`src/rtl/sub_signed_pipe.sv`:
```
// sub_signed_pipe: pipelined two's-complement subtractor (result = a - b).
// The borrow chain is cut into CHUNK-bit slices with one slice resolved per
// stage. A stall-all valid/ready handshake moves the pipeline. The final
// stage also checks for signed overflow, saturates when asked to, and keeps a
// sticky overflow flag and a saturating overflow event counter.
module sub_signed_pipe #(
    parameter int WIDTH = 16,
    parameter int CHUNK = 8,
    parameter int CNT_W = 16
) (
    input  logic             clk,
    input  logic             rst_n,
    input  logic             in_valid,
    output logic             in_ready,
    input  logic [WIDTH-1:0] a,
    input  logic [WIDTH-1:0] b,
    input  logic             sat_en,
    output logic             out_valid,
    input  logic             out_ready,
    output logic [WIDTH-1:0] result,
    output logic             overflow,
    output logic             ovf_sticky,
    input  logic             ovf_clr,
    output logic [CNT_W-1:0] ovf_count
);

    localparam int L   = WIDTH / CHUNK;
    localparam int MSB = WIDTH - 1;

    // Saturation bound: MIN for a negative minuend, MAX otherwise.
    function automatic logic [WIDTH-1:0] sat_value(input logic neg);
        logic [WIDTH-1:0] v;
        v = {1'b0, {(WIDTH-1){1'b1}}};
        if (neg) begin
            v = {1'b1, {(WIDTH-1){1'b0}}};
        end else begin
            v = {1'b0, {(WIDTH-1){1'b1}}};
        end
        return v;
    endfunction

    // Signed overflow of a - b. The check uses the true sign of b, so a
    // subtrahend of MIN is handled correctly.
    function automatic logic sub_overflow(input logic a_msb, input logic b_msb,
                                          input logic w_msb);
        return (a_msb != b_msb) && (w_msb != a_msb);
    endfunction

    // Per-stage state. The operand slices travel with the beat, together with
    // the bits already resolved, the carry into the next slice and sat_en.
    logic             v_r   [L];
    logic [WIDTH-1:0] a_r   [L];
    logic [WIDTH-1:0] nb_r  [L];
    logic [WIDTH-1:0] sum_r [L];
    logic             c_r   [L];
    logic             sat_r [L];

    logic [WIDTH-1:0] result_r;
    logic             overflow_r;
    logic             sticky_r;
    logic [CNT_W-1:0] count_r;
    logic             ready_r;

    // Stage inputs, meaning what flows into stage k on the next advance.
    logic             src_v_s   [L];
    logic [WIDTH-1:0] src_a_s   [L];
    logic [WIDTH-1:0] src_nb_s  [L];
    logic [WIDTH-1:0] src_sum_s [L];
    logic             src_c_s   [L];
    logic             src_sat_s [L];
    logic [CHUNK:0]   slice_s   [L];
    logic [WIDTH-1:0] nx_sum_s  [L];
    logic             nx_c_s    [L];

    logic             adv_s;
    logic             take_s;
    logic             out_fire_s;
    logic             ovf_event_s;
    logic             fin_ovf_s;
    logic [WIDTH-1:0] fin_res_s;

    assign out_valid   = v_r[L-1];
    assign adv_s       = !v_r[L-1] || out_ready;
    assign in_ready    = ready_r && adv_s;
    assign take_s      = in_valid && in_ready;
    assign out_fire_s  = v_r[L-1] && out_ready;
    assign ovf_event_s = out_fire_s && overflow_r;

    assign result     = result_r;
    assign overflow   = overflow_r;
    assign ovf_sticky = sticky_r;
    assign ovf_count  = count_r;

    // Stage datapath: route each stage's input and resolve its slice.
    always_comb begin
        for (int k = 0; k < L; k++) begin
            src_v_s[k]   = 1'b0;
            src_a_s[k]   = {WIDTH{1'b0}};
            src_nb_s[k]  = {WIDTH{1'b0}};
            src_sum_s[k] = {WIDTH{1'b0}};
            src_c_s[k]   = 1'b0;
            src_sat_s[k] = 1'b0;
            slice_s[k]   = {(CHUNK+1){1'b0}};
            nx_sum_s[k]  = {WIDTH{1'b0}};
            nx_c_s[k]    = 1'b0;
        end
        fin_ovf_s = 1'b0;
        fin_res_s = {WIDTH{1'b0}};

        // Stage 0 forms A + ~B + 1, so the initial carry-in is 1.
        src_v_s[0]   = take_s;
        src_a_s[0]   = a;
        src_nb_s[0]  = ~b;
        src_sum_s[0] = {WIDTH{1'b0}};
        src_c_s[0]   = 1'b1;
        src_sat_s[0] = sat_en;
        for (int k = 1; k < L; k++) begin
            src_v_s[k]   = v_r[k-1];
            src_a_s[k]   = a_r[k-1];
            src_nb_s[k]  = nb_r[k-1];
            src_sum_s[k] = sum_r[k-1];
            src_c_s[k]   = c_r[k-1];
            src_sat_s[k] = sat_r[k-1];
        end

        for (int k = 0; k < L; k++) begin
            slice_s[k] = {1'b0, src_a_s[k][k*CHUNK +: CHUNK]}
                       + {1'b0, src_nb_s[k][k*CHUNK +: CHUNK]}
                       + {{CHUNK{1'b0}}, src_c_s[k]};
            nx_sum_s[k] = src_sum_s[k];
            nx_sum_s[k][k*CHUNK +: CHUNK] = slice_s[k][CHUNK-1:0];
            nx_c_s[k] = slice_s[k][CHUNK];
        end

        fin_ovf_s = sub_overflow(src_a_s[L-1][MSB], ~src_nb_s[L-1][MSB],
                                 nx_sum_s[L-1][MSB]);
        if (fin_ovf_s && src_sat_s[L-1]) begin
            fin_res_s = sat_value(src_a_s[L-1][MSB]);
        end else begin
            fin_res_s = nx_sum_s[L-1];
        end
    end

    // Pipeline registers. Every stage shifts together on advance and holds on a stall.
    always_ff @(posedge clk or negedge rst_n) begin
        if (!rst_n) begin
            for (int k = 0; k < L; k++) begin
                v_r[k]   <= 1'b0;
                a_r[k]   <= {WIDTH{1'b0}};
                nb_r[k]  <= {WIDTH{1'b0}};
                sum_r[k] <= {WIDTH{1'b0}};
                c_r[k]   <= 1'b0;
                sat_r[k] <= 1'b0;
            end
            result_r   <= {WIDTH{1'b0}};
            overflow_r <= 1'b0;
        end else if (adv_s) begin
            for (int k = 0; k < L; k++) begin
                v_r[k] <= src_v_s[k];
                if (src_v_s[k]) begin
                    a_r[k]   <= src_a_s[k];
                    nb_r[k]  <= src_nb_s[k];
                    sum_r[k] <= nx_sum_s[k];
                    c_r[k]   <= nx_c_s[k];
                    sat_r[k] <= src_sat_s[k];
                end
            end
            if (src_v_s[L-1]) begin
                result_r   <= fin_res_s;
                overflow_r <= fin_ovf_s;
            end
        end
    end

    // Hold off input acceptance until the first clock after reset release.
    always_ff @(posedge clk or negedge rst_n) begin
        if (!rst_n) begin
            ready_r <= 1'b0;
        end else begin
            ready_r <= 1'b1;
        end
    end

    // Overflow statistics. An overflowing transfer takes priority over a clear.
    always_ff @(posedge clk or negedge rst_n) begin
        if (!rst_n) begin
            sticky_r <= 1'b0;
            count_r  <= {CNT_W{1'b0}};
        end else if (ovf_event_s) begin
            sticky_r <= 1'b1;
            if (ovf_clr) begin
                count_r <= {{(CNT_W-1){1'b0}}, 1'b1};
            end else if (count_r != {CNT_W{1'b1}}) begin
                count_r <= count_r + {{(CNT_W-1){1'b0}}, 1'b1};
            end
        end else if (ovf_clr) begin
            sticky_r <= 1'b0;
            count_r  <= {CNT_W{1'b0}};
        end
    end

endmodule

```
`config.mk`:
```
export PLATFORM = asap7
export DESIGN_NAME = sub_signed_pipe
export DESIGN_NICKNAME = d
export VERILOG_FILES = /design/src/rtl/sub_signed_pipe.sv
export SDC_FILE = /design/constraint.sdc
export NUM_CORES = 1
export LEC_CHECK = 0
export ABC_AREA = 1
export BUFFER_PORTS_ARGS = -buffer_cell BUFx3_ASAP7_75t_R
export CAP_MARGIN = 20
export CORE_MARGIN = 1
export CORE_UTILIZATION = 58
export CORNER = TC
export CTS_CLUSTER_DIAMETER = 15
export DETAILED_ROUTE_END_ITERATION = 6
export PLACE_DENSITY_LB_ADDON = 0.12
export SLEW_MARGIN = 10
export SYNTH_ARGS = -nofsm -noshare
export SYNTH_HDL_FRONTEND = slang
export SYNTH_SLANG_ARGS = --single-unit
```
`constraint.sdc`:
```
# times in ps, capacitances in fF
create_clock -name clk -period 395 [get_ports clk]
set_clock_uncertainty 15 [all_clocks]
set_input_delay 59.25 -clock clk [delete_from_list [all_inputs] [get_ports clk]]
set_output_delay 59.25 -clock clk [all_outputs]
set_load 3 [all_outputs]
```
==> summary.md, run 1 <==
| Metric | Value |
|---|---|
| Ant. Diodes | `0` |
| Most common cell in the netlist | `INVx1` |
| Top FF cell, synth | `DFFASRHQNx1` |
| Critical-path top delay cell | `DFFASRHQNx1` |
| Final period util | `between 90% and 100%` |
| Final setup margin | `37.1 ps` |
| CTS sink count | `63` |
| Starting Density | `between 50% and 60%` |
| Fmax | `~2800 MHz` |
| Synth top area cells | `DFFASRHQNx1 41%, NOR2x1 7.1%, INVx1 6.8%` |
| DR iter-0 viols | `72` |
| Cells after Synth | `between 400 and 500` |
| Seq. cell area | `23.9 um2` |
| Final Instance Area | `around 72 um2` |
| Routed Antenna Nets | `0` |
| Vias after detailed routing | `4040` |
| Largest area contributor in the netlist | `DFFASRHQNx1` |
| Total GRT Usage | `under 10%` |
| Routed WL per cell | `~1.5 um` |
| Area grow syn2layout | `23.2%` |
| DRC | `0` |
| Worst EP arrival | `386 ps` |
| Synthesized area | `58.8 um2` |
| Pin count of the biggest net entering global routing | `64` |
| Avg Cell Area, Syn | `roughly 0.13 um2` |
| Fraction of the yosys area taken by sequential cells | `40.6%` |
| Core ar. | `about 100 um2` |
| Synth warnings | `1` |
| Slew headroom | `about 33%` |
| Worst Hold Margin | `-1.36 ps` |
| Req. time, crit path | `423 ps` |
| CTS Buffer Depth | `2` |
| Delay-heaviest family, CP | `compound AO/OA/AOI/OAI gates` |
| Layout cell share with drive strength beyond 1 | `between 20% and 30%` |
| GPL Wtd Cong | `between 0.5 and 0.6` |
| Max Cap Viol | `0` |
| WL final | `998 um` |
| Total iterations of the first detailed-routing run | `2` |
| Slew Viols, Final | `0` |
| Worst Tran Pin Value | `about 210 ps` |
| H-Tree Depth | `3` |
| # IOs | `between 70 and 80` |
| Yosys reg bits | `63` |
| Postcts setup bufs | `0` |
| Total power | `680 uW` |
| Asr flop ratio synth | `100%` |
| LEAKAGE | `about 49 nW` |
| Dpl cell area | `~70 um2` |
| Grt ovf | `0` |
| Die area | `between 100 and 150 um2` |
| Clk root buf | `BUFx2` |
| Unrepaired setup endpoints after global routing | `false` |
| Failing checks | `hold timing` |
| DP Worst Slack | `about 42 ps` |
| Input/output buffers | `73` |
| Detail Placement HPWL | `approximately 790 um` |
| First-pass GRT wire length | `1740 um` |
| Number of CTS-inserted buffers | `9` |
| Final hold vios | `2` |
| Die Span Y | `about 12 um` |
| Min Tclk post-route | `around 360 ps` |
| Final net count | `about 650` |
| Row count | `37` |
| CP Max Fanout | `16` |
| Crit path cell chain | `INVx1 > FAx1 > INVx1 > AOI21x1 > AOI21x1 > AOI21x1 > OAI21x1 > NAND2x2 > OAI21x1 > AOI21x1` |
| WP buf/inv | `2` |
| TritonCTS clock tree | `done` |
| Drt via density | `~6` |
| Vias in the first global route | `3928` |
| CP dominant cell by count | `AOI21x1` |
| Run status | `complete, but fails checks` |
| Synth top cells by count | `92 x INVx1, 63 x DFFASRHQNx1, 48 x NOR2x1` |
| FILL cells | `554` |
| PwrDens | `9390 mW/mm2` |
| Final Setup Violations | `0` |
| Top cell type's share of synthesized area | `40.6%` |
| Die width | `12.1 um` |
| Setup_tns | `0 ps` |
| Clk slew on worst S/H paths | `around 36 ps` |
| Synth unique cells | `30` |
| Worst hold path class | `in -> async` |
| Peak supply drop | `around 3.4 mV` |
| Multi-input logic area | `just under 30 um2` |
| Clk Latency, worst-skew pair | `~64 ps` |
| CP Launch Type | `flip-flop` |
| Critical path class | `reg -> reg` |
| Slowest stage delay, CP | `slightly below 70 ps` |
| Crit. End Element | `flip-flop` |
[through the flow]
step / utilization [%] / instances
floorplan: - / 508
global placement: 69.5 / 651
detailed placement: 69.5 / 651
CTS: 71.9 / 680
global route: 72.2 / 684
finish: 72.2 / 684
[layout by cell type (no fill, tap or decap), drive strengths merged]
master and n:
OR2 2, NOR2 54, AOI21 33, OR3 2, AND2 9, INV 103, DFFASRHQN 63, XOR2 11
NOR3 4, TIEHI 64, OA21 15, BUF 109, AO21 28, FA 4, NAND2 42, OAI21 32
AO22 8, OAI22 6, AND3 15, XNOR2 4, AOI22 1, AOI211 1
[path summary, 6_finish.rpt]
| kind | from | to | slack, ps | depth (start not counted) |
|---|---|---|---|---|
| hold reg to reg | ovf_count[8] | ovf_count[8] | 40 | 1 |
| min in group clk | ovf_clr | ovf_count[11] | 8 | 3 |
| setup reg to reg | c_r[1] | result[1] | 37 | 10 |
| max in group asynchronous | rst_n | a_r[28] | 305 | 1 |
| hold / removal | rst_n | ovf_count[14] | -1 | 1 |
| setup / recovery | c_r[1] | result[1] | 37 | 10 |
[sequential cells by signal (all words and copies together), names as in the netlist, 8 cells and up]
signal and flops:
a_r 8, result 16, ovf_count 16, nx_sum_s 8
nb_r 8
[metal layers]
metal / vias to the layer above / wire length, um / share of wire [%] / global-route usage [%]
M2: 2179 / 374 / 37 / 19.3
M4: 43 / 76 / 7.6 / 2.64
M7: - / 0 / 0 / 0
M6: 0 / 0 / 0 / 0
M1: 1636 / - / - / -
M5: 0 / 36 / 3.6 / 3.32
M3: 182 / 510 / 51 / 18.6
[power by group]
group	switching [mW]	internal, mW	total, mW	leakage (nW)
Clock	0.0699	0.0490	0.119	1.61
Combinational	0.195	0.135	0.330	37.2
Sequential	0.0223	0.209	0.231	10.7
[layout make-up]
cell class                      count  area share, %
Sequential cell                    63           33.0
Tap cell                           74           2.98
Clock inverter                      4          0.463
Inverter                           99           6.28
Timing Repair Buffer               97           11.4
Multi-Input combinational cell    271           40.6
Clock buffer                       12           1.53
Tie cell                           64           3.86
[kinds of logic after synthesis]
family | Yosys count | share of synthesized area, %
simple gates | 128 | 20.8
compound gates | 124 | 23.6
buf+inv | 110 | 9.35
flops | 63 | 40.6
xor+xnor | 15 | 4.09
fa+ha+maj | 4 | 1.39
other cells | 1 | 0.0744
[timing repair]
item / CTS / global route
hold buffers: 13 / 4
resized for setup: 0 / 0
endpoints found under the hold margin: 11 / 4
Power figures use the tool's default switching activity.
==> run 2: changes to the inputs <==
CORE_ASPECT_RATIO = 2   (was unset)
CORE_UTILIZATION = 61   (was 58)
clock period = 455 ps   (was 395 ps; I/O delays follow)
==> summary.md, run 2 (synthesis results as in run 1) <==
| Metric | Value |
|---|---|
| CTS Buffer Depth | `2 (unchanged)` |
| Ant. Diodes | `0 (unchanged)` |
| Crit. End Element | `flip-flop` |
| Area grow syn2layout | `23.5%` |
| Fmax | `2810 MHz (+0.44%)` |
| WL final | `1010 um (+1.5%)` |
| Vias after detailed routing | `3990 (-1.2%)` |
| Total GRT Usage | `9.68% (+0.72 points)` |
| Hold_buf cts | `2 (-11)` |
| Final hold vios | `0 (-2)` |
| Slew headroom | `31.9% (-1.3 points)` |
| CTS sink count | `63 (unchanged)` |
| # IOs | `74 (unchanged)` |
| Setup_tns | `0 ps (unchanged)` |
| TritonCTS clock tree | `done` |
| Pin count of the biggest net entering global routing | `64 (unchanged)` |
| Layout cell share with drive strength beyond 1 | `27.5% (-2.0 points)` |
| M4 wire len | `66 um (-13%)` |
| First-pass GRT wire length | `1750 um (+1.1%)` |
| Die width | `8.94 um (-26%)` |
| CP Max Fanout | `16 (unchanged)` |
| Input/output buffers | `73 (unchanged)` |
| FILL cells | `535 (-3.4%)` |
| Clk Latency, worst-skew pair | `62 ps (about the same)` |
| Worst EP arrival | `385 ps (about the same)` |
| Final period util | `78.3% (-12 points)` |
| DR iter-0 viols | `49 (-32%)` |
| Row count | `51 (+38%)` |
| Max Cap Viol | `0 (unchanged)` |
| DR WL M3 | `614 um (+20%)` |
| M2 Track Usage GR | `16.3% (-3.0 points)` |
| DRC | `0 (unchanged)` |
| CP Launch Type | `flip-flop` |
| LEAKAGE | `49.3 nW (-0.46%)` |
| Postcts setup bufs | `0 (unchanged)` |
| Final Setup Violations | `0 (unchanged)` |
| Total iterations of the first detailed-routing run | `4 (+2)` |
| Min Tclk post-route | `356 ps (-1.55 ps)` |
| Die Span Y | `15.9 um (+32%)` |
| Worst Tran Pin Value | `218 ps (+4.07 ps)` |
| Final net count | `631 (-2.5%)` |
| Number of CTS-inserted buffers | `9 (unchanged)` |
| Most frequent cells in the layout | `92 x INVx1, 79 x BUFx3, 64 x TIEHIx1` |
| Routed Antenna Nets | `0 (unchanged)` |
| Req. time, crit path | `484 ps (+60 ps)` |
| PwrDens | `8550 mW/mm2 (-8.9%)` |
| Starting Density | `61.8% (+3.2 points)` |
| Die area | `142 um2 (-2.5%)` |
| Clk slew on worst S/H paths | `21 ps (-14 ps)` |
| Leading cell type in the layout, fill and taps excluded | `INVx1` |
| Core ar. | `95.2 um2 (-5.1%)` |
| Run status | `finished, final reports clean` |
| Worst hold path class | `in -> async` |
| Grt ovf | `0 (unchanged)` |
| GPL Wtd Cong | `0.566 (+7.5%)` |
| M4 GRT Util | `2.84% (+0.21 points)` |
| Vias in the first global route | `4056 (+3.3%)` |
| Worst Hold Margin | `5.65 ps (+7.01 ps)` |
| Peak supply drop | `2.23 mV (-35%)` |
| Post-cts sizing count | `0 (unchanged)` |
| Routed length on M2 | `289 um (-23%)` |
| Slew Viols, Final | `0 (unchanged)` |
| Detail Placement HPWL | `852 um (+7.9%)` |
| Unrepaired setup endpoints after global routing | `false` |
| Total power | `621 uW (-8.7%)` |
| H-Tree Depth | `3 (unchanged)` |
| Drt via density | `5.74 (-2.8%)` |
| Clk root buf | `BUFx4` |
| Critical path class | `reg -> reg` |
| Routed WL per cell | `1.46 um (-0.10%)` |
| M3 usage | `23.9% (+5.3 points)` |
| Busiest grt layer | `M3` |
## run 2: worst paths after layout
kind,startpoint,to,slack [ps],cells after the start
min in group clk,ovf_clr,ovf_count[11],7,2
max in group asynchronous,rst_n,ovf_count[9],354,1
worst max register to register,c_r[1],result[15],99,11
worst min register to register,ovf_count[8],ovf_count[8],41,1
worst max-delay path,c_r[1],result[15],99,11
worst min-delay path,rst_n,ovf_count[12],6,1
## run 2: routing by layer
layer,vias up,share of wire [%]
M6,0,0
M7,-,0
M1,1602,-
M5,0,4.0
M4,48,6.5
M3,181,61
M2,2159,29
## run 2: layout make-up
class | instances | area (um2) | share of cell area [%]
flip-flops and latches | 63 | 23.9 | 32.9
clock inverters | 1 | 0.0729 | 0.100
repair buffers | 81 | 7.06 | 9.72
multi-input cells | 271 | 29.4 | 40.5
inverters | 99 | 4.55 | 6.27
tie cells | 64 | 2.80 | 3.86
clock buffers | 14 | 1.88 | 2.59
well taps | 102 | 2.97 | 4.10
## run 2: critical path, cell delays in order (launching register included)
cell,delay (ps)
DFFASRHQNx1,64
INVx1,16
FAx1,31
INVx1,25
AOI21x1,18
AOI21x1,20
AOI21x1,32
NOR3x1,21
AOI21x1,15
BUFx3,46
OAI21x1,21
NAND2x1,14
## run 2: power breakdown
group	total (mW)	switching (mW)	internal, mW	leakage, nW
clock	0.134	0.0562	0.0783	2.55
combinational	0.285	0.170	0.115	36.1
sequential	0.201	0.0190	0.182	10.7
## run 2: metrics by stage
step / cells / cell area, um2 / worst slack (ps) / utilization [%]
2_1_floorplan: 508 / 61.6 / 127 / -
3_3_place_gp: 678 / 70.5 / 107 / 74.1
3_5_place_dp: 678 / 70.5 / 101 / 74.1
4_1_cts: 695 / 72.6 / 99.6 / 76.3
5_1_grt: 695 / 72.6 / 82.7 / 76.3
6_report: 695 / 72.6 / 98.7 / 76.3
==> run 3: changes to the inputs <==
CORE_UTILIZATION = 58   (was 61)
clock period = 360 ps   (was 455 ps; I/O delays follow)
==> summary.md, run 3 (synthesis results as in run 1) <==
| Metric | Value |
|---|---|
| Unrepaired setup endpoints after global routing | `false` |
| Final hold vios | `3 (+3)` |
| Final setup margin | `13.0 ps (-85.7 ps)` |
| Delay-heaviest family, CP | `compound AO/OA/AOI/OAI gates` |
| WP buf/inv | `2 (-1)` |
| Total iterations of the first detailed-routing run | `3 (-1)` |
| Fmax | `2880 MHz (+2.7%)` |
| Critical path class | `reg -> reg` |
| Core ar. | `99.3 um2 (+4.4%)` |
| Layout cell share with drive strength beyond 1 | `29.0% (+1.6 points)` |
| Clk slew on worst S/H paths | `22 ps (about the same)` |
| CP dominant cell by count | `AOI21x1` |
| CP Launch Type | `flip-flop` |
| Slew Viols, Final | `0 (unchanged)` |
| Clk root buf | `BUFx4` |
| Slew headroom | `38.3% (+6.5 points)` |
| Critical-path top delay cell | `DFFASRHQNx1` |
| Worst EP arrival | `374 ps (-10 ps)` |
| Setup_tns | `0 ps (unchanged)` |
| Total GRT Usage | `9.16% (-0.52 points)` |
| CTS sink count | `63 (unchanged)` |
| Peak supply drop | `2.64 mV (+19%)` |
| Grt ovf | `0 (unchanged)` |
| Most frequent cells in the layout | `92 x INVx1, 80 x BUFx3, 64 x TIEHIx1` |
| Starting Density | `59.2% (-2.6 points)` |
| Req. time, crit path | `387 ps (-96 ps)` |
| PwrDens | `10500 mW/mm2 (+23%)` |
| Input/output buffers | `73 (unchanged)` |
| Post-cts sizing count | `0 (unchanged)` |
| Crit. End Element | `flip-flop` |
| Routed Antenna Nets | `0 (unchanged)` |
| Leading cell type in the layout, fill and taps excluded | `INVx1` |
| Slowest stage delay, CP | `64 ps (about the same)` |
| DR iter-0 viols | `52 (+6.1%)` |
| Drt via density | `5.61 (-2.4%)` |
| DP Worst Slack | `11.9 ps (-88.6 ps)` |
| Core Util, Final | `73.9% (-2.4 points)` |
| Max Cap Viol | `0 (unchanged)` |
| Clk Latency, worst-skew pair | `63 ps (about the same)` |
| Non-filler cells, final | `710 (+2.2%)` |
| GPL Wtd Cong | `0.615 (+8.7%)` |
| Final net count | `643 (+1.9%)` |
| Ant. Diodes | `0 (unchanged)` |
| LEAKAGE | `49.8 nW (+1.0%)` |
| Final Setup Violations | `0 (unchanged)` |
| Die area | `148 um2 (+4.3%)` |
| Row count | `52 (+2.0%)` |
| TritonCTS clock tree | `done` |
| Worst hold path class | `in -> async` |
| WL final | `1030 um (+1.3%)` |
| Min Tclk post-route | `347 ps (-9.32 ps)` |
| Final period util | `96.4% (+18 points)` |
| CP Max Fanout | `16 (unchanged)` |
| Run status | `complete, but fails checks` |
| Detail Placement HPWL | `859 um (+0.82%)` |
| Failing checks | `hold timing` |
| Vias after detailed routing | `3980 (-0.25%)` |
| DRC | `0 (unchanged)` |
| Post-Place Cells | `681 (+0.44%)` |
| Die width | `9.12 um (+2.0%)` |
| Worst Tran Pin Value | `197 ps (-20.7 ps)` |
| Number of CTS-inserted buffers | `9 (unchanged)` |
| # IOs | `74 (unchanged)` |
| Pin count of the biggest net entering global routing | `64 (unchanged)` |
| First-pass GRT wire length | `1760 um (+0.17%)` |
| Worst Hold Margin | `-1.29 ps (-6.94 ps)` |
| Routed WL per cell | `1.45 um (-0.86%)` |
| Vias in the first global route | `4161 (+2.6%)` |
| CTS Buffer Depth | `2 (unchanged)` |
| Area grow syn2layout | `24.7%` |
| Reg-to-reg setup timing slack | `13 ps (-86 ps)` |
| H-Tree Depth | `3 (unchanged)` |
| Crit path cell chain | `INVx1 > FAx1 > INVx1 > AOI21x1 > AOI21x1 > AOI21x1 > OAI21x1 > NAND2x2 > OAI21x1 > AOI21x1` |
| Die Span Y | `16.2 um (+2.2%)` |
-- run 3: worst paths after layout --
path | from | end | cells after the start
min reg2reg | ovf_count[8] | ovf_count[8] | 1
max reg2reg | c_r[1] | result[6] | 10
min | rst_n | ovf_count[10] | 1
min in group clk | b[7] | c_r[1] | 3
max | c_r[1] | result[6] | 10
max in group asynchronous | rst_n | result[2] | 1
-- run 3: cell type report --
type	count	area, um2
inverters	99	4.55
flip-flops and latches	63	23.9
clock inverters	2	0.146
clock buffers	14	1.62
tie cells	64	2.80
fillers	547	26.0
well taps	104	3.03
multi-input cells	271	29.4
repair buffers	93	7.95
-- run 3: where the power goes --
part	leakage (nW)	switching (mW)	total [mW]	internal [mW]
Sequential	10.7	0.0241	0.254	0.230
Combinational	37.0	0.215	0.362	0.148
Clock	2.15	0.0722	0.154	0.0823
Total	49.8	0.311	0.771	0.460
-- run 3: metrics by stage --
step | total power, mW | area (um2) | hold slack [ps]
global placement | 0.616 | 70.7 | 41.0
global route | 0.800 | 73.4 | 0.199
floorplan | 0.541 | 61.6 | 17.8
detailed placement | 0.621 | 70.7 | 41.7
CTS | 0.776 | 73.4 | 1.84
finish | 0.771 | 73.4 | -1.29
-- run 3: worst reg2reg max path, stage by stage (launching register included) --
cell         delay, ps
DFFASRHQNx1         64
INVx1               16
FAx1                31
INVx1               25
AOI21x1             17
AOI21x1             20
AOI21x1             32
OAI21x1             21
NAND2x2             47
OAI21x1             23
AOI21x1             15
-- run 3: metal layers --
metal | wire [um] | vias to the layer above | track usage (%)
M7 | 0 | - | 0
M6 | 0 | 0 | 0
M5 | 41 | 0 | 3.58
M4 | 62 | 47 | 3.03
M3 | 617 | 155 | 22.9
M2 | 304 | 2151 | 14.4
M1 | - | 1627 | -
-- run 3: repair_timing --
action,4_1_cts,5_1_grt
endpoints found under the hold margin,11,0
setup buffers,0,0
hold buffers,13,0
setup endpoints to repair,0,1
